The PDK used here is ASAP7 with modified .lib files: the timing, capacitance and power values were changed, while the .lef, .gds and wire RC files are unchanged. All results below are for the modified .lib, and differ from what the original PDK gives.

### src/rtl/la_pkg.sv
// la_pkg: shared definitions for the logic-analyser command path.
//   - command code constants
//   - default packet header
//   - command decoder FSM state enum
//   - payload length lookup
package la_pkg;

  localparam logic [15:0] HEADER_DEFAULT = 16'hAA55;

  localparam logic [7:0] CMD_SET_SAMPLES = 8'h01;
  localparam logic [7:0] CMD_SET_MASK    = 8'h02;
  localparam logic [7:0] CMD_SET_VALUE   = 8'h03;
  localparam logic [7:0] CMD_ARM         = 8'h04;

  typedef enum logic [2:0] {
    ST_HDR0,
    ST_HDR1,
    ST_CMD,
    ST_PAYLOAD,
    ST_DISCARD
  } la_state_e;

  function automatic logic cmd_known(input logic [7:0] cmd);
    case (cmd)
      CMD_SET_SAMPLES, CMD_SET_MASK, CMD_SET_VALUE, CMD_ARM: return 1'b1;
      default: return 1'b0;
    endcase
  endfunction

  // Payload length in bytes; nb is the probe width in bytes.
  // Unknown codes return 0, callers gate with cmd_known().
  function automatic logic [3:0] payload_len(input logic [7:0] cmd, input int unsigned nb);
    case (cmd)
      CMD_SET_SAMPLES:             return 4'd1;
      CMD_SET_MASK, CMD_SET_VALUE: return 4'(nb);
      default:                     return 4'd0;
    endcase
  endfunction

endpackage

### src/rtl/la_command_decoder.sv
// la_command_decoder: parses inbound byte-fragmented command packets and
// drives the analyser configuration.
//
// Packet: HEADER[7:0], HEADER[15:8], command, payload (LSB byte first),
// with bits_last on the final byte.
//
// Ports:
//   clk, reset                         clock, synchronous active-high reset
//   io_packetSlave_ready               byte accept (1 whenever not in reset)
//   io_packetSlave_valid               byte valid
//   io_packetSlave_bits_last           final byte of packet
//   io_packetSlave_bits_fragment [7:0] data byte
//   io_config_samplesLeftAfterTrigger  post-trigger sample count
//   io_config_triggerMask              trigger compare mask
//   io_config_triggerValue             trigger compare value
//   io_arm                             one-cycle arm strobe
//   io_errorCount                      saturating count of rejected packets
//
// Handshake: a byte transfers on every rising clk edge where valid and ready
// are both high. Ready does not depend on valid; valid low means no byte and
// leaves all parser state (FSM, index, shadow) untouched.
module la_command_decoder
  import la_pkg::*;
#(
  parameter int unsigned PROBE_WIDTH   = 48,
  parameter logic [15:0] HEADER        = HEADER_DEFAULT,
  parameter logic [7:0]  SAMPLES_RESET = 8'h80
) (
  input  logic                   clk,
  input  logic                   reset,
  output logic                   io_packetSlave_ready,
  input  logic                   io_packetSlave_valid,
  input  logic                   io_packetSlave_bits_last,
  input  logic [7:0]             io_packetSlave_bits_fragment,
  output logic [7:0]             io_config_samplesLeftAfterTrigger,
  output logic [PROBE_WIDTH-1:0] io_config_triggerMask,
  output logic [PROBE_WIDTH-1:0] io_config_triggerValue,
  output logic                   io_arm,
  output logic [7:0]             io_errorCount
);

  localparam int unsigned NB = PROBE_WIDTH / 8;

  la_state_e              state;
  logic [2:0]             idx;
  logic [7:0]             cmd_q;
  logic [PROBE_WIDTH-1:0] shadow;
  logic [PROBE_WIDTH-1:0] shadow_next;
  logic                   hs;
  logic [7:0]             frag;
  logic                   last;
  logic [3:0]             len_in;
  logic [3:0]             len_cmd;

  assign io_packetSlave_ready = ~reset;
  assign hs      = io_packetSlave_valid & io_packetSlave_ready;
  assign frag    = io_packetSlave_bits_fragment;
  assign last    = io_packetSlave_bits_last;
  assign len_in  = payload_len(frag, NB);
  assign len_cmd = payload_len(cmd_q, NB);

  // Shadow with the current payload byte merged at its index, so a commit
  // on the final byte sees the complete payload in the same cycle.
  always_comb begin
    shadow_next = shadow;
    for (int b = 0; b < int'(NB); b++) begin
      if (idx == 3'(b)) shadow_next[b*8 +: 8] = frag;
    end
  end

  function automatic logic [7:0] sat_inc(input logic [7:0] c);
    return (c == 8'hFF) ? c : c + 8'd1;
  endfunction

  always_ff @(posedge clk) begin
    if (reset) begin
      state                             <= ST_HDR0;
      idx                               <= '0;
      cmd_q                             <= '0;
      shadow                            <= '0;
      io_config_samplesLeftAfterTrigger <= SAMPLES_RESET;
      io_config_triggerMask             <= '0;
      io_config_triggerValue            <= '0;
      io_arm                            <= 1'b0;
      io_errorCount                     <= '0;
    end else begin
      io_arm <= 1'b0;
      if (hs) begin
        case (state)
          ST_HDR0, ST_HDR1: begin
            if (frag == ((state == ST_HDR0) ? HEADER[7:0] : HEADER[15:8]) && !last) begin
              state <= (state == ST_HDR0) ? ST_HDR1 : ST_CMD;
            end else if (last) begin
              io_errorCount <= sat_inc(io_errorCount);
              state         <= ST_HDR0;
            end else begin
              state <= ST_DISCARD;
            end
          end
          ST_CMD: begin
            cmd_q <= frag;
            idx   <= '0;
            if (!cmd_known(frag) || (len_in != 4'd0 && last)) begin
              // Unknown code, or a payload command that ended with no payload.
              if (last) begin
                io_errorCount <= sat_inc(io_errorCount);
                state         <= ST_HDR0;
              end else begin
                state <= ST_DISCARD;
              end
            end else if (len_in == 4'd0) begin
              if (last) begin
                io_arm <= 1'b1;
                state  <= ST_HDR0;
              end else begin
                state <= ST_DISCARD;
              end
            end else begin
              state <= ST_PAYLOAD;
            end
          end
          ST_PAYLOAD: begin
            shadow <= shadow_next;
            idx    <= idx + 3'd1;
            if ({1'b0, idx} == len_cmd - 4'd1) begin
              if (last) begin
                case (cmd_q)
                  CMD_SET_SAMPLES: io_config_samplesLeftAfterTrigger <= shadow_next[7:0];
                  CMD_SET_MASK:    io_config_triggerMask             <= shadow_next;
                  CMD_SET_VALUE:   io_config_triggerValue            <= shadow_next;
                  default:         ;
                endcase
                state <= ST_HDR0;
              end else begin
                state <= ST_DISCARD;
              end
            end else if (last) begin
              io_errorCount <= sat_inc(io_errorCount);
              state         <= ST_HDR0;
            end
          end
          ST_DISCARD: begin
            if (last) begin
              io_errorCount <= sat_inc(io_errorCount);
              state         <= ST_HDR0;
            end
          end
          default: state <= ST_HDR0;
        endcase
      end
    end
  end

endmodule

### config.mk
export PLATFORM = asap7
export DESIGN_NAME = la_command_decoder
export DESIGN_NICKNAME = d
export VERILOG_FILES = /design/src/rtl/la_pkg.sv /design/src/rtl/la_command_decoder.sv
export SDC_FILE = /design/constraint.sdc
export NUM_CORES = 1
export LEC_CHECK = 0
export ABC_AREA = 1
export BUFFER_PORTS_ARGS = -buffer_cell BUFx4_ASAP7_75t_R
export CAP_MARGIN = 20
export CORE_MARGIN = 3
export CORE_UTILIZATION = 40
export CORNER = TC
export DETAILED_ROUTE_END_ITERATION = 8
export SETUP_SLACK_MARGIN = 10.0
export SLEW_MARGIN = 20
export SYNTH_ARGS = -nofsm -noshare
export SYNTH_HDL_FRONTEND = slang
export SYNTH_SLANG_ARGS = --single-unit
export TC_NLDM_LIB_FILES = /design/modified/asap7sc7p5t_AO_RVT_TT_nldm_211120.lib /design/modified/asap7sc7p5t_INVBUF_RVT_TT_nldm_220122.lib /design/modified/asap7sc7p5t_OA_RVT_TT_nldm_211120.lib /design/modified/asap7sc7p5t_SIMPLE_RVT_TT_nldm_211120.lib /design/modified/asap7sc7p5t_SEQ_RVT_TT_nldm_220123.lib
export TNS_END_PERCENT = 5
### constraint.sdc
# times in ps, capacitances in fF
create_clock -name clk -period 840 [get_ports clk]
set_input_delay 168 -clock clk [delete_from_list [all_inputs] [get_ports clk]]
set_output_delay 168 -clock clk [all_outputs]
set_load 2 [all_outputs]
### asap7_excerpts/config.mk
# From asap7/config.mk (excerpt)
# The design's config.mk overrides what is set with ?=.
export DONT_USE_CELLS          = *x1p*_ASAP7* *xp*_ASAP7*
export DONT_USE_CELLS          += SDF* ICG*
export IO_PLACER_H             ?= M4
export IO_PLACER_V             ?= M5
export PLACE_DENSITY ?= 0.60
export MIN_ROUTING_LAYER       ?= M2
export MIN_CLK_ROUTING_LAYER   ?= M4
export MAX_ROUTING_LAYER       ?= M7
### asap7_excerpts/tech.lef
# From asap7/lef/asap7_tech_1x_201209.lef (excerpt)
LAYER M1
  TYPE ROUTING ;
  DIRECTION VERTICAL ;
  PITCH 0.036 ;
  WIDTH 0.018 ;
END M1
LAYER M2
  TYPE ROUTING ;
  DIRECTION HORIZONTAL ;
  WIDTH 0.018 ;
  PITCH 0.045 0.036 ;
END M2
LAYER M3
  TYPE ROUTING ;
  DIRECTION VERTICAL ;
  PITCH 0.036 ;
  WIDTH 0.018 ;
END M3
LAYER M4
  TYPE ROUTING ;
  DIRECTION HORIZONTAL ;
  PITCH 0.048 ;
  WIDTH 0.024 ;
END M4
LAYER M5
  TYPE ROUTING ;
  DIRECTION VERTICAL ;
  PITCH 0.048 ;
  WIDTH 0.024 ;
END M5
LAYER M6
  TYPE ROUTING ;
  DIRECTION HORIZONTAL ;
  PITCH 0.064 ;
  WIDTH 0.032 ;
END M6
LAYER M7
  TYPE ROUTING ;
  DIRECTION VERTICAL ;
  PITCH 0.064 ;
  WIDTH 0.032 ;
  TYPE ROUTING ;
  DIRECTION VERTICAL ;
END M7
# From asap7/lef/asap7sc7p5t_28_R_1x_220121a.lef (excerpt)
SITE asap7sc7p5t
  CLASS CORE ;
  SIZE 0.054 BY 0.270 ;
END asap7sc7p5t
### asap7_excerpts/setRC.tcl
# From asap7/setRC.tcl (excerpt)
# Resistance in kohm and capacitance in fF, per um of wire. Final timing uses extracted values instead.
set_layer_rc -layer M2 -resistance 4.62311E-02 -capacitance 1.84542E-01
set_layer_rc -layer M3 -resistance 3.63251E-02 -capacitance 1.53955E-01
set_layer_rc -layer M4 -resistance 2.03083E-02 -capacitance 1.89434E-01
set_layer_rc -layer M5 -resistance 1.93005E-02 -capacitance 1.71593E-01
set_layer_rc -layer M6 -resistance 1.18619E-02 -capacitance 1.76146E-01
set_layer_rc -layer M7 -resistance 1.25311E-02 -capacitance 1.47030E-01
set_wire_rc -signal -resistance 3.23151E-02 -capacitance 1.73323E-01
set_wire_rc -clock -resistance 5.13971E-02 -capacitance 1.44549E-01
### asap7_excerpts/modified/cells.lib
/* modified .lib (not the original values) */
/* An excerpt, not the whole library; the values are the modified ones that the flow read. It holds,
   for a selection of cell families, the type with the most instances after synthesis of the first
   run. Some cells of the worst setup path after layout of the first run are included. Some of that
   path's arcs have their delay table, with only the index points near the path's slews and loads.
   Further tables are examples, with their first few index points only. Units and nominal
   conditions, the same in each file, are given once. Other cells, attributes and tables are
   omitted. */
/* /design/modified/asap7sc7p5t_AO_RVT_TT_nldm_211120.lib (modified) */
library (asap7sc7p5t_AO_RVT_TT_nldm_211120) {
  delay_model : table_lookup;
  capacitive_load_unit (1,ff);
  leakage_power_unit : "1pW";
  time_unit : "1ps";
  voltage_unit : "1V";
  nom_voltage : 0.7;
  lu_table_template (delay_template_7x7_x1) {
    variable_1 : input_net_transition;
    variable_2 : total_output_net_capacitance;
  }
  cell (AO21x1_ASAP7_75t_R) {
    area : 0.08748;
    leakage_power () {
      value : 116.48;
    }
    pin (Y) {
      direction : output;
      function : "(A1 * A2) + (B)";
      timing () {
        related_pin : "A1";
        timing_sense : positive_unate;
        timing_type : combinational;
        cell_rise (delay_template_7x7_x1) {
          index_1 ("5, 10, 20");
          index_2 ("0.72, 1.44");
          values ( \
            "27.2622, 32.613", \
            "29.0737, 34.4219", \
            "32.4011, 37.7551" \
          );
        }
      }
    }
    pin (A1) {
      direction : input;
      capacitance : 0.550465;
      rise_capacitance : 0.550465;
      fall_capacitance : 0.542004;
    }
    pin (A2) {
      direction : input;
      capacitance : 0.56432;
      rise_capacitance : 0.56432;
      fall_capacitance : 0.563914;
    }
    pin (B) {
      direction : input;
      capacitance : 0.56503;
      rise_capacitance : 0.558865;
      fall_capacitance : 0.56503;
    }
  }
}
/* /design/modified/asap7sc7p5t_INVBUF_RVT_TT_nldm_220122.lib (modified) */
library (asap7sc7p5t_INVBUF_RVT_TT_nldm_211120) {
  lu_table_template (delay_template_7x7_x1) {
    variable_1 : input_net_transition;
    variable_2 : total_output_net_capacitance;
  }
  cell (BUFx2_ASAP7_75t_R) {
    area : 0.0729;
    leakage_power () {
      value : 150.069;
    }
    pin (Y) {
      direction : output;
      function : "A";
    }
    pin (A) {
      direction : input;
      capacitance : 0.464823;
      rise_capacitance : 0.464823;
      fall_capacitance : 0.46478;
    }
  }
  cell (BUFx4_ASAP7_75t_R) {
    area : 0.10206;
    pin (Y) {
      direction : output;
      function : "A";
      timing () {
        related_pin : "A";
        timing_sense : positive_unate;
        timing_type : combinational;
        cell_rise (delay_template_7x7_x1) {
          index_1 ("80, 160, 320");
          index_2 ("2.88, 5.76");
          values ( \
            "82.6607, 89.9018", \
            "107.273, 115.149", \
            "138.833, 147.867" \
          );
        }
        cell_fall (delay_template_7x7_x1) {
          index_1 ("5, 10");
          index_2 ("5.76, 11.52, 23.04");
          values ( \
            "54.0841, 64.8326, 83.3708", \
            "57.0499, 67.8002, 86.4042" \
          );
        }
      }
    }
    pin (A) {
      direction : input;
      capacitance : 0.468713;
      rise_capacitance : 0.468713;
      fall_capacitance : 0.468577;
    }
  }
  cell (BUFx6f_ASAP7_75t_R) {
    area : 0.1458;
    pin (Y) {
      direction : output;
      function : "A";
      timing () {
        related_pin : "A";
        timing_sense : positive_unate;
        timing_type : combinational;
        cell_rise (delay_template_7x7_x1) {
          index_1 ("20, 40, 80");
          index_2 ("46.08, 92.16");
          values ( \
            "90.0578, 145.82", \
            "99.4298, 155.305", \
            "112.164, 167.939" \
          );
        }
      }
    }
    pin (A) {
      direction : input;
      capacitance : 1.0465;
      rise_capacitance : 1.04547;
      fall_capacitance : 1.0465;
    }
  }
  cell (INVx1_ASAP7_75t_R) {
    area : 0.04374;
    leakage_power () {
      value : 81.8541;
    }
    pin (Y) {
      direction : output;
      function : "!A";
    }
    pin (A) {
      direction : input;
      capacitance : 0.719116;
      rise_capacitance : 0.719116;
      fall_capacitance : 0.718791;
    }
  }
  cell (INVx5_ASAP7_75t_R) {
    area : 0.10206;
    pin (Y) {
      direction : output;
      function : "!A";
      timing () {
        related_pin : "A";
        timing_sense : negative_unate;
        timing_type : combinational;
        cell_rise (delay_template_7x7_x1) {
          index_1 ("40, 80, 160, 320");
          index_2 ("2.88, 5.76");
          values ( \
            "19.5464, 25.9644", \
            "26.2632, 35.2396", \
            "35.4185, 47.6765", \
            "48.105, 64.7248" \
          );
        }
      }
    }
    pin (A) {
      direction : input;
      capacitance : 3.37269;
      rise_capacitance : 3.37206;
      fall_capacitance : 3.37269;
    }
  }
}
/* /design/modified/asap7sc7p5t_OA_RVT_TT_nldm_211120.lib (modified) */
library (asap7sc7p5t_OA_RVT_TT_nldm_211120) {
  lu_table_template (delay_template_7x7_x1) {
    variable_1 : input_net_transition;
    variable_2 : total_output_net_capacitance;
  }
  cell (OAI21x1_ASAP7_75t_R) {
    area : 0.11664;
    leakage_power () {
      value : 183.511;
    }
    pin (Y) {
      direction : output;
      function : "(!A1 * !A2) + (!B)";
      timing () {
        related_pin : "A1";
        timing_sense : negative_unate;
        timing_type : combinational;
        cell_rise (delay_template_7x7_x1) {
          index_1 ("5, 10, 20");
          index_2 ("0.72, 1.44, 2.88");
          values ( \
            "14.2576, 18.1903, 25.9953", \
            "16.3511, 20.3233, 28.1775", \
            "20.6934, 24.8717, 32.7533" \
          );
        }
      }
    }
    pin (A1) {
      direction : input;
      capacitance : 1.30151;
      rise_capacitance : 1.30151;
      fall_capacitance : 1.28355;
    }
    pin (A2) {
      direction : input;
      capacitance : 1.11442;
      rise_capacitance : 1.11442;
      fall_capacitance : 1.11433;
    }
    pin (B) {
      direction : input;
      capacitance : 1.46331;
      rise_capacitance : 1.4608;
      fall_capacitance : 1.46331;
    }
  }
}
/* /design/modified/asap7sc7p5t_SIMPLE_RVT_TT_nldm_211120.lib (modified) */
library (asap7sc7p5t_SIMPLE_RVT_TT_nldm_211120) {
  lu_table_template (delay_template_7x7_x1) {
    variable_1 : input_net_transition;
    variable_2 : total_output_net_capacitance;
  }
  power_lut_template (power_template_7x7_x1) {
    variable_1 : input_transition_time;
    variable_2 : total_output_net_capacitance;
  }
  cell (AND2x2_ASAP7_75t_R) {
    area : 0.08748;
    leakage_power () {
      value : 196.22;
    }
    pin (Y) {
      direction : output;
      function : "(A * B)";
      timing () {
        related_pin : "A";
        timing_sense : positive_unate;
        timing_type : combinational;
        cell_rise (delay_template_7x7_x1) {
          index_1 ("5, 10, 20");
          index_2 ("1.44, 2.88");
          values ( \
            "22.9573, 27.1906", \
            "24.3883, 28.6088", \
            "27.1157, 31.329" \
          );
        }
      }
      internal_power () {
        related_pin : "B";
        rise_power (power_template_7x7_x1) {
          index_1 ("5, 10");
          index_2 ("1.44, 2.88");
          values ( \
            "0.18035, 0.188515", \
            "0.176866, 0.184942" \
          );
        }
      }
    }
    pin (A) {
      direction : input;
      capacitance : 0.555825;
      rise_capacitance : 0.555825;
      fall_capacitance : 0.540618;
    }
    pin (B) {
      direction : input;
      capacitance : 0.60527;
      rise_capacitance : 0.604929;
      fall_capacitance : 0.60527;
    }
  }
  cell (NAND2x1_ASAP7_75t_R) {
    area : 0.08748;
    leakage_power () {
      value : 187.033;
    }
    pin (Y) {
      direction : output;
      function : "(!A) + (!B)";
      timing () {
        related_pin : "A";
        timing_sense : negative_unate;
        timing_type : combinational;
        cell_rise (delay_template_7x7_x1) {
          index_1 ("5, 10");
          index_2 ("0.72, 1.44");
          values ( \
            "13.0751, 16.81", \
            "15.2365, 19.094" \
          );
        }
      }
      internal_power () {
        related_pin : "B";
        rise_power (power_template_7x7_x1) {
          index_1 ("5, 10");
          index_2 ("0.72, 1.44, 2.88");
          values ( \
            "0.186139, 0.193544, 0.199541", \
            "0.178816, 0.184618, 0.191328" \
          );
        }
      }
    }
    pin (A) {
      direction : input;
      capacitance : 0.792146;
      rise_capacitance : 0.792146;
      fall_capacitance : 0.763177;
    }
    pin (B) {
      direction : input;
      capacitance : 0.792265;
      rise_capacitance : 0.791074;
      fall_capacitance : 0.792265;
    }
  }
  cell (NOR2x1_ASAP7_75t_R) {
    area : 0.08748;
    leakage_power () {
      value : 121.453;
    }
    pin (Y) {
      direction : output;
      function : "(!A * !B)";
      timing () {
        related_pin : "A";
        timing_sense : negative_unate;
        timing_type : combinational;
        cell_rise (delay_template_7x7_x1) {
          index_1 ("5, 10");
          index_2 ("0.72, 1.44");
          values ( \
            "12.8197, 16.695", \
            "14.8966, 18.8025" \
          );
        }
      }
    }
    pin (A) {
      direction : input;
      capacitance : 0.871183;
      rise_capacitance : 0.838456;
      fall_capacitance : 0.871183;
    }
    pin (B) {
      direction : input;
      capacitance : 0.884947;
      rise_capacitance : 0.884947;
      fall_capacitance : 0.882798;
    }
  }
  cell (OR3x1_ASAP7_75t_R) {
    area : 0.08748;
    leakage_power () {
      value : 146.204;
    }
    pin (Y) {
      direction : output;
      function : "(A) + (B) + (C)";
      timing () {
        related_pin : "A";
        timing_sense : positive_unate;
        timing_type : combinational;
        cell_rise (delay_template_7x7_x1) {
          index_1 ("5, 10, 20");
          index_2 ("0.72, 1.44");
          values ( \
            "19.4249, 23.8929", \
            "21.8714, 26.331", \
            "26.0689, 30.5393" \
          );
        }
      }
    }
    pin (A) {
      direction : input;
      capacitance : 0.561934;
      rise_capacitance : 0.561934;
      fall_capacitance : 0.559941;
    }
    pin (B) {
      direction : input;
      capacitance : 0.525409;
      rise_capacitance : 0.514656;
      fall_capacitance : 0.525409;
    }
    pin (C) {
      direction : input;
      capacitance : 0.525681;
      rise_capacitance : 0.513924;
      fall_capacitance : 0.525681;
    }
  }
  cell (XOR2x2_ASAP7_75t_R) {
    area : 0.16038;
    leakage_power () {
      value : 303.905;
    }
    pin (Y) {
      direction : output;
      function : "(A * !B) + (!A * B)";
      timing () {
        related_pin : "A";
        timing_sense : positive_unate;
        timing_type : combinational;
        when : "!B";
        cell_rise (delay_template_7x7_x1) {
          index_1 ("5, 10, 20");
          index_2 ("1.44, 2.88");
          values ( \
            "40.9872, 47.9385", \
            "43.1336, 50.0801", \
            "47.1135, 54.0276" \
          );
        }
      }
    }
    pin (A) {
      direction : input;
      capacitance : 0.939254;
      rise_capacitance : 0.85593;
      fall_capacitance : 0.939254;
    }
    pin (B) {
      direction : input;
      capacitance : 0.991472;
      rise_capacitance : 0.991472;
      fall_capacitance : 0.983624;
    }
  }
}
/* /design/modified/asap7sc7p5t_SEQ_RVT_TT_nldm_220123.lib (modified) */
library (asap7sc7p5t_SEQ_RVT_TT_nldm_220123) {
  lu_table_template (delay_template_7x7) {
    variable_1 : input_net_transition;
    variable_2 : total_output_net_capacitance;
  }
  power_lut_template (passive_power_template_7x1) {
    variable_1 : input_transition_time;
  }
  cell (DFFHQNx1_ASAP7_75t_R) {
    area : 0.2916;
    leakage_power () {
      value : 427.311;
    }
    pin (QN) {
      direction : output;
      function : "IQN";
      timing () {
        related_pin : "CLK";
        timing_sense : non_unate;
        timing_type : rising_edge;
        cell_rise (delay_template_7x7) {
          index_1 ("5, 10, 20");
          index_2 ("0.72, 1.44, 2.88");
          values ( \
            "58.607, 64.6981, 74.6186", \
            "60.7641, 66.8621, 76.7848", \
            "64.837, 70.9368, 80.8582" \
          );
        }
      }
    }
    pin (CLK) {
      direction : input;
      capacitance : 0.541199;
      rise_capacitance : 0.540892;
      fall_capacitance : 0.541199;
      internal_power () {
        when : "(!D * !QN)";
        fall_power (passive_power_template_7x1) {
          index_1 ("5, 10");
          values ( \
            "0.327087, 0.325131" \
          );
        }
      }
    }
    pin (D) {
      direction : input;
      capacitance : 0.637057;
      rise_capacitance : 0.637057;
      fall_capacitance : 0.633505;
    }
    ff (IQN,IQNN) {
      clocked_on : "CLK";
      next_state : "!D";
    }
  }
}
# results with the modified .lib
# Word-level counts from Yosys, hierarchy flattened

Index checks and enable logic that the tools add are counted.
W data, S select, Z words.

Register bits after elaboration: 175
Bits in latches: 0
Bits in writable memories: 0
Memory bits (read-only): 0
Output and inout port bits: 114
Memories kept: 0

Add/subtract/negate cells: 3
$mul: 0
Divide/modulo/power cells: 0
Magnitude comparators: 0
Equal/unequal tests: 22
Shifts and indexed selects: 0
Muxes and demuxes: 29
Bitwise logic cells: 5
Reduce and logical (&&, ||, !) cells: 23

Operators by type and width:

| cell                  | number |
|---|---|
| $mux W8               | 12 |
| $eq A8 B2 Y1 const B  | 4 |
| $pmux W8 S4           | 1 |
| $reduce_and A5 Y1     | 4 |
| $mux W3               | 6 |
| $pmux W3 S2           | 3 |
| $eq A8 B1 Y1 const B  | 2 |
| $eq A3 B2 Y1 const B  | 4 |
| $pmux W3 S4           | 1 |
| $eq A3 B3 Y1 const B  | 3 |
| $add A8 B1 Y8 const B | 1 |
| $eq A8 B3 Y1 const B  | 1 |
| $eq A8 B8 Y1          | 1 |
| $eq A8 B8 Y1 const B  | 1 |
| $reduce_bool A4 Y1    | 2 |
| $eq A3 B1 Y1 const B  | 2 |
| $logic_not A3 Y1      | 2 |
| $ne A2 B2 Y1 const B  | 3 |
| $reduce_and A2 Y1     | 3 |
| $reduce_or A2 Y1      | 3 |
| $mux W1               | 5 |
| $reduce_or A5 Y1      | 1 |
| $eq A3 B4 Y1          | 1 |
| $logic_not A4 Y1      | 1 |
| 10 further kinds      | 15 |

# Logic depth before layout (Yosys ltp)

Gate-level depths: netlist of the first run.

Word-level depth: 10
Depth in mapped cells: 12
Depth with buffers taken out: 10

# Worst setup path after synthesis of the first run

OpenSTA, ideal clock, no wires.

Kind: input -> register
From: input reset
To: register io_config_triggerMask[34]
Arrival time: 528.7 ps
Data required time: 813.2 ps
Slack: 284.5 ps
Stages on the path: 10
Buffers on the path: 3
Path through: BUFx2 -> INVx2 -> AND3x1 -> INVx1 -> NOR2x2 -> NAND2x2 -> BUFx6f -> BUFx3 -> AND2x2 -> NOR2x1

Word-level cells in the longest chain between the ends: 3

Ends and longest elaborated chain:

| what                               | RTL line                  | source |
|---|---|---|
| start: declaration                 | la_command_decoder.sv:30  | `input logic reset,` |
| $not A1 Y1                         | la_command_decoder.sv:55  | `assign io_packetSlave_ready = ~reset;` |
| $and A1 B1 Y1                      | la_command_decoder.sv:56  | `assign hs = io_packetSlave_valid & io_packetSlave_ready;` |
| $reduce_and A5 Y1 (no source line) | n/a                       |  |
| end signal: assignment             | la_command_decoder.sv:129 | `CMD_SET_MASK: io_config_triggerMask <= shadow_next;` |
| end: declaration                   | la_command_decoder.sv:36  | `output logic [PROBE_WIDTH-1:0] io_config_triggerMask,` |

Several ways; a longest one is shown, not always the timed one.
A chain may end at the register's enable or synchronous reset.

# Worst setup path after layout of the first run

From: input reset
To: output io_packetSlave_ready

Word-level cells in the longest chain between the ends: 1

Ends and longest elaborated chain:

| what             | RTL line                 | source |
|---|---|---|
| $not A1 Y1       | la_command_decoder.sv:55 |  |
| end: declaration | la_command_decoder.sv:31 | `output logic io_packetSlave_ready,` |

Every way passes these cells.

# Cells and area after synthesis of the first run, for the excerpt's cell types

Cells by type:

| cell             | number | total area (um^2) |
|---|---|---|
| DFFHQNx1         | 175    | 51.030 |
| NAND2x1          | 167    | 14.609 |
| INVx1            | 142    | 6.211 |
| AND2x2           | 127    | 11.110 |
| NOR2x1           | 123    | 10.760 |
| OAI21x1          | 63     | 7.348 |
| OR3x1            | 56     | 4.899 |
| BUFx2            | 50     | 3.645 |
| AO21x1           | 24     | 2.100 |
| XOR2x2           | 4      | 0.642 |
| BUFx6f           | 3      | 0.437 |
| other types (12) | 217    | 29.670 |
| total            | 1151   | 142.461 |

# Cell delays on the worst setup path of the routed design of the first run

Extracted parasitics: loads include the wires, and delays are computed at the effective capacitance, not at the whole load.

Kind: input -> output
Input arrival: 168.0 ps

Arc by arc:

| cell   | timing arc | edges      | input wire delay (ps) | slew at the input (ps) | load capacitance (fF) | cell delay (ps) | output arrival (ps) |
|---|---|---|---|---|---|---|---|
| BUFx4  | A->Y       | fall->fall | 0.1                   | 0.2                    | 20.54                 | 72.1            | 240.2 |
| INVx5  | A->Y       | fall->rise | 10.4                  | 89.9                   | 1.79                  | 23.8            | 274.4 |
| BUFx6f | A->Y       | rise->rise | 0.1                   | 27.9                   | 66.32                 | 106.4           | 380.9 |
| BUFx4  | A->Y       | rise->rise | 20.6                  | 212.9                  | 2.26                  | 115.9           | 517.4 |

Arrival time: 517.7 ps
Data required time: 672.0 ps
Slack: 154.3 ps

# results with the modified .lib
==> results of run 1 <==
## layer usage
metal / up-vias / global-route usage (%)
M1: 3741 / -
M2: 4743 / 12.9
M3: 336 / 11.6
M4: 88 / 3.09
M5: 0 / 1.40
M6: 0 / 0
M7: - / 0
## flip-flops by register name (all words and copies together) (netlist names)
register and cells:
cmd_q 8, idx 3, io_arm 1, io_config_samplesLeftAfterTrigger 8, io_config_triggerMask 48, io_config_triggerValue 48
io_errorCount 8, shadow 48, state 3
## kinds of logic after synthesis
family                    share of synthesized area [%]
and+or+nand+nor                                    43.6
buffers and inverters                              9.72
DFF                                                35.8
AOI/OAI and AO/OA                                  10.4
xor gates and xnor gates                          0.450
## power by group through the flow
stage | sequential (W) | clock, W | combinational [W]
CTS | 0.000141 | 0.000167 | 0.0000309
finish | 0.000141 | 0.000163 | 0.0000305
floorplan | 0.000147 | 0 | 0.0000259
global placement | 0.000147 | 0 | 0.0000308
detailed placement | 0.000147 | 0 | 0.0000308
global route | 0.000141 | 0.000174 | 0.0000324
## worst min path at each step
| stage | endpoint | slack, ps | from | depth (start not counted) |
|---|---|---|---|---|
| global placement | io_errorCount[7] | 75 | io_errorCount[7] | 1 |
| detailed placement | io_errorCount[7] | 76 | io_errorCount[7] | 1 |
| CTS | state[2] | 34 | io_packetSlave_valid | 2 |
| finish | state[2] | 42 | io_packetSlave_valid | 2 |
| floorplan | io_errorCount[7] | 74 | io_errorCount[7] | 1 |
| global route | state[2] | 32 | io_packetSlave_valid | 2 |
## through the flow
stage / hold slack, ps / worst slack, ps
2_1_floorplan: 73.9 / 284
3_3_place_gp: 75.4 / 139
3_5_place_dp: 76.4 / 135
4_1_cts: 33.7 / 164
5_1_grt: 32.0 / 146
6_report: 42.1 / 154
## worst max-delay path, stage by stage
cell    delay, ps
BUFx4          72
INVx5          24
BUFx6f        106
BUFx4         116
## cell usage after synthesis, types with 2 or more instances
cell type,number,area [um2]
NOR2x1,123,10.8
AND2x2,127,11.1
OAI21x1,63,7.35
AOI21x1,12,1.40
NAND2x1,167,14.6
BUFx12f,7,1.84
OA21x2,39,3.98
NOR3x1,2,0.321
OR3x1,56,4.90
BUFx2,50,3.65
INVx1,142,6.21
DFFHQNx1,175,51.0
AND4x1,3,0.306
XOR2x2,4,0.642
AO21x1,24,2.10
NAND2x2,4,0.583
INVx2,3,0.175
BUFx4f,2,0.233
NAND3x1,111,17.8
BUFx3,15,1.31
AND3x1,18,1.57
BUFx6f,3,0.437
## layout make-up
cell class	count	area (um2)
clock buffers	22	3.92
inverters	145	6.52
multi-input cells	754	77.6
clock inverters	10	0.773
well taps	138	4.02
fillers	1845	192
repair buffers	142	14.9
flip-flops and latches	175	51.0
==> impl_results.md, run 1 <==
* Status: finished clean
* R2R Path End: io_config_triggerValue[45]
* Avg WL per Cell at 2.18 um
* Crit path to: io_packetSlave_ready
* Power density cells at approximately 2100 nW/um2
* Drt pass-1 iters at 4
* Die Y at 24.9 um
* PortBufs at between 100 and 150
* Post-Syn Area at approximately 140 um2
* Longest Clk Path Bufs at 2
* GPL Wtd Cong at 0.540
* First-pass GRT wire length at roughly 4700 um
* Commonest non-fill, non-tap cell in the layout: DFFHQNx1
* Reg-to-Reg Start: cmd_q[0]
* Worst setup SP type: input pin
* Overall routing resource usage at between 5 and 6%
* Routed Antenna Nets at 0
* CTS H-Tree Depth at 4
* DR vias/cell at around 6.4
* Max VDD drop at ~0.001 V
* Worst skew pair latency at 165 ps
* Post-CTS sizing at 0
* Mapped Cells at between 1,000 and 1,500
* Root Buffer: BUFx4
* RSZ-0062 raised after global routing: false
* Slew Limit Fails at 0
* Syn Area/Cell at 0.124 um2
* Core ar. at roughly 350 um2
* Final Cell Area at roughly 160 um2
* Die ar. at roughly 620 um2
* M3 WL at approximately 1400 um
* Total congestion overflow at 0
* Endpoints failing hold at 0
* R2R depth at 12
* Clock power frac at between 40 and 50%
* Overall power at 0.000335 W
* Die Wd at about 25 um
* Slew HR at 28.3%
* Crit path time final at between 600 and 700 ps
* DR top layer: M5
* Antenna diode instance count at 0
* Reg clk slew, reported paths at ~34 ps
* Flop2flop setup slack at 201 ps
* Syn Nets at roughly 1,200
* Setup Fix Bufs, Post-CTS at 0
* Inst Count DP at 1,352
* Row count at about 70
* Layout cell share with drive strength beyond 1 at 28.4%
* Setup TNS at 0 ps
* Fin nets at 1,247
* Total length of routed M4 wires at between 300 and 400 um
* Area after DPL at between 150 and 200 um2
* DRT Wirelength at approximately 3000 um
* Ys async rst share at 0%
* DR iter-0 viols at 161
* Crit-path max FO at between 70 and 80
* Starting Density at approximately 41%
* CTS Buf Count at 17
* Worst Setup Path Type: input pin to output port
* Worst Max-Slew Pin Slew at approximately 230 ps
* Post-synthesis sequential area ratio at a little over a third
* Number of remaining DRC errors at 0
* Most frequent cells in the layout: DFFHQNx1, NAND2x1, INVx1
* Sink Count at 175
* Yosys reg bits at around 180
* Ys flop type: DFFHQNx1
* CTS tree: done
* Required @ worst endpoint at 672 ps
* Psw at around 0.00012 W
* Setup violators final at 0
* M2 WL at about 1200 um
* IO Count at between 100 and 150
* Internal at about 0.00021 W
* Reg power frac at a little over two fifths
* Comb pwr share at between 9 and 10%
* Post-route insts no fill at between 1,000 and 1,500
* Critical Path End Type: output port
* Layout area overhead at 11.5%
* Largest net degree at the start of global routing at around 70
* Vias in the first global route at between 8,000 and 9,000
* Net Sw Frac at between 30% and 40%
* Post-CTS Hold Buffers at 0
* Dpl hpwl at 2180 um
* Pleak at roughly 240 nW
* Period utilisation layout at about 82%
* Crit. Startpoint: reset
* Worst min path class: input pin to register
* Ys Warns at 1
* Finished Core Util at between 40% and 50%
* Max frequency at 1460 MHz
* Vias at between 8,000 and 9,000
* Unique masters post-synth at 23
* Worst Skew at just over 10 ps
* Max Cap Viol at 0
* Arrival @ worst endpoint at about 520 ps
(Power assumes the default switching activity.)
==> inputs of run 2 (changes only) <==
--- a/config.mk
+++ b/config.mk
@@ -5,7 +5,7 @@
 export SDC_FILE = /design/constraint.sdc
 export NUM_CORES = 1
 export LEC_CHECK = 0
-export ABC_AREA = 1
+export ABC_AREA = 0
 export BUFFER_PORTS_ARGS = -buffer_cell BUFx4_ASAP7_75t_R
 export CAP_MARGIN = 20
 export CORE_MARGIN = 3
==> constraint.sdc (replaced) <==
# times in ps, capacitances in fF
create_clock -name clk -period 557 [get_ports clk]
set_input_delay 111.4 -clock clk [delete_from_list [all_inputs] [get_ports clk]]
set_output_delay 111.4 -clock clk [all_outputs]
set_load 2 [all_outputs]
# results with the modified .lib
==> impl_results.md, run 2 <==
* Power density cells at 3440 nW/um2 (+63%)
* Vias at 8,703 (-2.3%)
* IO Count at 126 (unchanged)
* Setup TNS at 0 ps (unchanged)
* DR vias/cell at 7.41 (+15%)
* Commonest non-fill, non-tap cell in the layout: DFFHQNx1
* Pleak at 208 nW (-14%)
* Filler instances at 1,568 (-15%)
* Core ar. at 312 um2 (-11%)
* Arrival @ worst endpoint at 682 ps (+165 ps)
* Ys async rst share at 0% (unchanged)
* Slew HR at 21.2% (-7.1 points)
* Max VDD drop at 0.00140 V (+39%)
* First-pass GRT wire length at 4530 um (-3.3%)
* Reg-to-Reg Start: cmd_q[0]
* Total congestion overflow at 0 (unchanged)
* Layout cell share with drive strength beyond 1 at 32.0% (+3.5 points)
* Worst skew pair latency at 162 ps (-3 ps)
* Worst Max-Slew Pin Slew at 252 ps (+22.9 ps)
* Endpoints failing hold at 0 (unchanged)
* Critical Path End Type: register
* GPL Wtd Cong at 0.560 (+3.7%)
* Yosys reg bits at 175 (unchanged)
* Status: finished clean
* Top Registers: io_config_triggerMask x48, io_config_triggerValue x48, shadow x48
* DR iter-0 viols at 139 (-14%)
* Post-synth top area share at 40.2% (+4.3 points)
* Post-synthesis sequential area ratio at 40.2% (+4.3 points)
* Area of the multi-input gates at 62.0 um2 (-20%)
* Worst Skew at 10.1 ps (-0.0876 ps)
* CTS tree: done
* Avg WL per Cell at 2.56 um (+18%)
* Top-count cell post-synth: DFFHQNx1
* Unique masters post-synth at 33 (+43%)
* Top cells by area, synth: DFFHQNx1, AOI211x1, OA21x2
* Layout area overhead at 13.9%
* CTS H-Tree Depth at 4 (unchanged)
* Top cells by count, synth: DFFHQNx1, INVx1, OA21x2
* Vias in the first global route at 7,837 (-8.1%)
* Syn Nets at 950 (-18%)
* Dpl hpwl at 2140 um (-2.0%)
* Largest net degree at the start of global routing at 55 (-24%)
* Slew Limit Fails at 0 (unchanged)
* Routed Antenna Nets at 0 (unchanged)
* Crit. Startpoint: cmd_q[0]
* CTS Buf Count at 17 (unchanged)
* Max frequency at 1900 MHz
* Die Y at 23.8 um (-4.2%)
* Reg clk slew, reported paths at 34 ps (about the same)
* Hold_sp: reset
* Crit-path max FO at 24 (-66%)
* Required @ worst endpoint at 712 ps (+40 ps)
* Ys Warns at 1 (unchanged)
* Overall routing resource usage at 6.32% (+0.36 points)
* Fin nets at 1,043 (-16%)
* Die ar. at 567 um2 (-8.3%)
* Longest Clk Path Bufs at 2 (unchanged)
* Most frequent cells in the layout: DFFHQNx1, INVx1, BUFx4
* Setup violators final at 0 (unchanged)
* Max Cap Viol at 0 (unchanged)
* Worst Setup Path Type: register to register
* Worst setup SP type: register
* Crit path time final at between 500 and 600 ps
* Synth area leader: DFFHQNx1
* PortBufs at 125 (unchanged)
* Starting Density at 40.7% (+0.17 points)
* Ys flop type: DFFHQNx1
* RSZ-0062 raised after global routing: false
* Period utilisation layout at around 95%
* Row count at 65 (-5.8%)
* Syn Area/Cell at 0.135 um2 (+9.4%)
* Root Buffer: BUFx4
* Number of remaining DRC errors at 0 (unchanged)
* Reg area at 51.0 um2 (unchanged)
* Sink Count at 175 (unchanged)
* Final hold slack at 25.7 ps (-16.3 ps)
* DRT Wirelength at 3010 um (-0.27%)
* Mapped Cells at 938 (-19%)
* Die Wd at 23.8 um (-4.2%)
* Antenna diode instance count at 0 (unchanged)
* Drt pass-1 iters at 4 (unchanged)
* Post-Syn Area at 127 um2 (-11%)
* Worst min path class: input pin to register
## run 2: changes by cell type after synthesis, sizes merged, moves of 12 or more
| cell | previous run | this run |
|---|---|---|
| AO21 | 24 | 55 |
| NAND3 | 111 | 2 |
| AND2 | 127 | 7 |
| OA21 | 39 | 106 |
| OR3 | 56 | 75 |
| BUF | 77 | 89 |
| AOI211 | 0 | 101 |
| NAND2 | 171 | 12 |
| NOR2 | 124 | 51 |
## run 2: routing by layer
layer | vias to the layer above | wire length, um | track usage (%)
M2 | 4791 | 1310 | 15.2
M4 | 71 | 301 | 2.90
M5 | 0 | 72 | 1.25
M7 | - | 0 | 0
M3 | 420 | 1330 | 11.4
M1 | 3421 | - | -
M6 | 0 | 0 | 0
## run 2: power breakdown
part / switching [W] / leakage, nW / internal [W]
registers: 0.00000165 / 71.2 / 0.000211
clock network: 0.000160 / 7.93 / 0.0000908
logic: 0.0000252 / 129 / 0.00000931
## run 2: final timing paths
path	end	slack, ps	depth (start not counted)
hold / removal	io_config_triggerMask[3]	26	3
setup / recovery	io_config_triggerValue[7]	30	6
hold reg to reg	io_config_triggerValue[4]	84	1
setup reg to reg	io_config_triggerValue[7]	30	6
## run 2: area by class of cell
| cell class | count | area share [%] |
|---|---|---|
| well taps | 130 | 2.62 |
| inverters | 135 | 4.11 |
| repair buffers | 163 | 11.7 |
| clock inverters | 13 | 0.887 |
| multi-input cells | 539 | 42.9 |
| clock buffers | 19 | 2.53 |
| flip-flops and latches | 175 | 35.3 |
## run 2: what timing repair did
action                    in CTS  in global routing
hold endpoints to repair       1                  0
hold buffers                   1                  0
resized for setup              0                  0
setup buffers                  0                  0
## run 2: logic make-up after synthesis
logic type / share of synthesized area (%)
buffers and inverters: 11.0
AO/OA/AOI/OAI: 33.8
flip-flops: 40.2
AND/OR/NAND/NOR: 15.0
## run 2: worst max-delay path, stage by stage (launching register included)
cell      delay, ps
DFFHQNx1         96
INVx1            58
AND4x1           48
AO21x2           98
NOR2x2           52
BUFx6f           73
OA211x2          75
## run 2: metrics by stage
step / cell area (um2) / std cells / total power, W / utilization [%] / setup slack (ps)
finish: 145 / 1174 / 0.000498 / 46.4 / 29.7
global route: 145 / 1174 / 0.000515 / 46.4 / 13.2
CTS: 145 / 1174 / 0.000502 / 46.4 / 45.2
detailed placement: 140 / 1141 / 0.000257 / 44.8 / 35.6
global placement: 140 / 1141 / 0.000257 / 44.8 / 38.9
floorplan: 127 / 938 / 0.000250 / - / 59.9
==> inputs of run 3 (changes only) <==
--- a/config.mk
+++ b/config.mk
@@ -9,9 +9,12 @@
 export BUFFER_PORTS_ARGS = -buffer_cell BUFx4_ASAP7_75t_R
 export CAP_MARGIN = 20
 export CORE_MARGIN = 3
-export CORE_UTILIZATION = 40
+export CORE_UTILIZATION = 51
 export CORNER = TC
+export CTS_BUF_LIST = BUFx8_ASAP7_75t_R
 export DETAILED_ROUTE_END_ITERATION = 8
+export HOLD_SLACK_MARGIN = 6.0
+export PLACE_DENSITY = 0.76
 export SETUP_SLACK_MARGIN = 10.0
 export SLEW_MARGIN = 20
 export SYNTH_ARGS = -nofsm -noshare
# results with the modified .lib
==> impl_results.md, run 3 (synthesis results as in run 2) <==
* Die Y at 21.8 um (-8.6%)
* Comb pwr share at 7.8% (+0.8 points)
* CP Cell Sequence: NOR3x1 > AOI21x1 > OR5x2 > BUFx6f > OA21x2 > AOI211x1
* Reg area at 51.0 um2 (unchanged)
* Dpl hpwl at 2080 um (-2.9%)
* Worst min path class: input pin to register
* CTS tree: done
* Layout cell share with drive strength beyond 1 at 32.0% (about the same)
* Sink Count at 175 (unchanged)
* Clock power frac at 46.5% (-3.8 points)
* Max VDD drop at 0.00135 V (-3.8%)
* Setup Fix Bufs, Post-CTS at 0 (unchanged)
* Row count at 57 (-12%)
* Top Registers: io_config_triggerMask x48, io_config_triggerValue x48, shadow x48
* Post-CTS sizing at 0 (unchanged)
* Most frequent cells in the layout: DFFHQNx1, INVx1, BUFx4
* Antenna diode instance count at 0 (unchanged)
* Slew HR at 33.0% (+12 points)
* Setup violators final at 0 (unchanged)
* Period utilisation layout at 91.2% (-3.4 points)
* Routed Antenna Nets at 0 (unchanged)
* Worst Setup Path Type: register to register
* Endpoints failing hold at 0 (unchanged)
* Vias at 8,712 (+0.10%)
* Fin nets at 1,050 (+0.67%)
* Total congestion overflow at 0 (unchanged)
* DRT Wirelength at 2800 um (-6.9%)
* Max frequency at 1970 MHz (+3.8%)
* Commonest non-fill, non-tap cell in the layout: DFFHQNx1
* Worst path top cell family by delay: simple AND/OR/NAND/NOR gates
* IO Count at 126 (unchanged)
* Psw at 0.000174 W (-6.9%)
* Worst setup SP type: register
* CTS Buf Count at 17 (unchanged)
* Worst Max-Slew Pin Slew at 214 ps (-37.9 ps)
* Required @ worst endpoint at 658 ps (-54 ps)
* Overall routing resource usage at 6.96% (+0.65 points)
* RSZ-0062 raised after global routing: false
* Starting Density at 52.5% (+12 points)
* First-pass GRT wire length at 4340 um (-4.2%)
* Power density cells at 3210 nW/um2 (-6.8%)
* Filler instances at 1,252 (-20%)
* Internal at 0.000291 W (-6.5%)
* DR iter-0 viols at 203 (+46%)
* DR vias/cell at 7.48 (+0.96%)
* Worst Skew at 7.51 ps (-2.62 ps)
* Fin worst setup slack at 48.8 ps (+19.2 ps)
* Net Sw Frac at 37.4% (-0.10 points)
* Pleak at 210 nW (+0.94%)
* Slew Limit Fails at 0 (unchanged)
* Crit path time final at 508 ps (-19.2 ps)
* Max Cap Viol at 0 (unchanged)
* Largest net degree at the start of global routing at 87 (+58%)
* Reg power frac at 45.7% (+3.0 points)
* Core ar. at 242 um2 (-22%)
* Reg clk slew, reported paths at 36 ps (+2 ps)
* CTS H-Tree Depth at 4 (unchanged)
* Status: finished clean
* Vias in the first global route at 7,930 (+1.2%)
* Layout area overhead at 14.1%
* Crit-path max FO at 22 (-8.3%)
* Critical Path Max Stage Delay at 119 ps (+22 ps)
* Final Cell Area at 145 um2 (+0.20%)
* Buffer and inverter count on the worst path at 1 (-1)
* Post-CTS Hold Buffers at 0 (-1)
* Critical path's slowest cell: DFFHQNx1
* Die ar. at 474 um2 (-16%)
* Longest Clk Path Bufs at 2 (unchanged)
* Number of remaining DRC errors at 0 (unchanged)
* Root Buffer: BUFx8
* Setup TNS at 0 ps (unchanged)
* Worst skew pair latency at 123 ps (-39 ps)
* GPL Wtd Cong at 0.552 (-1.4%)
* PortBufs at 125 (unchanged)
* Area of the multi-input gates at 62.0 um2 (unchanged)
* Avg WL per Cell at 2.41 um (-6.1%)
* Area after DPL at 140 um2 (about the same)
* Critical Path End Type: register
* Arrival @ worst endpoint at 609 ps (-73 ps)
* Drt pass-1 iters at 4 (unchanged)
* Pre-CTS setup slack at 21.4 ps (-14.2 ps)
* Die Wd at 21.8 um (-8.6%)
[run 3: changes by cell type in the layout (fill, tap and decap cells not counted), sizes merged]
cell,delta
CKINVDC,-1
INV,+2
BUF,+5
[run 3: worst reg2reg max path: stages, from the launching register on]
cell and delay (ps):
DFFHQNx1 119, NOR3x1 47, AOI21x1 39, OR5x2 113, BUFx6f 78, OA21x2 61, AOI211x1 29
[run 3: power by group through the flow]
stage	Combinational (W)	Clock, W	Sequential (W)
finish	0.0000363	0.000216	0.000212
global route	0.0000378	0.000229	0.000212
CTS	0.0000345	0.000219	0.000212
detailed placement	0.0000345	0	0.000222
global placement	0.0000344	0	0.000222
floorplan	0.0000281	0	0.000222
[run 3: layout make-up]
class / instances / share of cell area, %
clock inverter: 14 / 0.684
timing repair buffer: 170 / 12.9
tap: 114 / 2.29
multi-input combinational: 539 / 42.8
inverter: 135 / 4.10
sequential: 175 / 35.2
clock buffer: 17 / 2.05
[run 3: worst paths after layout]
| check | start | to | slack (ps) | cells past startpoint |
|---|---|---|---|---|
| setup / recovery | cmd_q[1] | io_config_triggerMask[10] | 49 | 6 |
| hold / removal | io_packetSlave_bits_fragment[6] | cmd_q[6] | 57 | 2 |
| setup reg to reg | cmd_q[1] | io_config_triggerMask[10] | 49 | 6 |
| hold reg to reg | io_config_triggerValue[4] | io_config_triggerValue[4] | 85 | 1 |
[run 3: metrics by stage]
stage | total power, W | util, % | hold WS (ps) | instances
floorplan | 0.000250 | - | 81.5 | 938
global placement | 0.000257 | 57.8 | 85.5 | 1129
detailed placement | 0.000257 | 57.8 | 84.8 | 1129
CTS | 0.000466 | 59.4 | 53.0 | 1160
global route | 0.000479 | 60.0 | 49.6 | 1164
finish | 0.000465 | 60.0 | 57.3 | 1164
[run 3: per-layer routing]
layer | GRT usage [%] | part of all wire [%] | up-vias | routed length, um
M7 | 0 | 0 | - | 0
M6 | 0 | 0 | 0 | 0
M5 | 1.88 | 3.6 | 0 | 102
M4 | 2.65 | 9.8 | 105 | 275
M3 | 14.5 | 51 | 450 | 1420
M2 | 14.6 | 36 | 4723 | 1000
M1 | - | - | 3434 | -
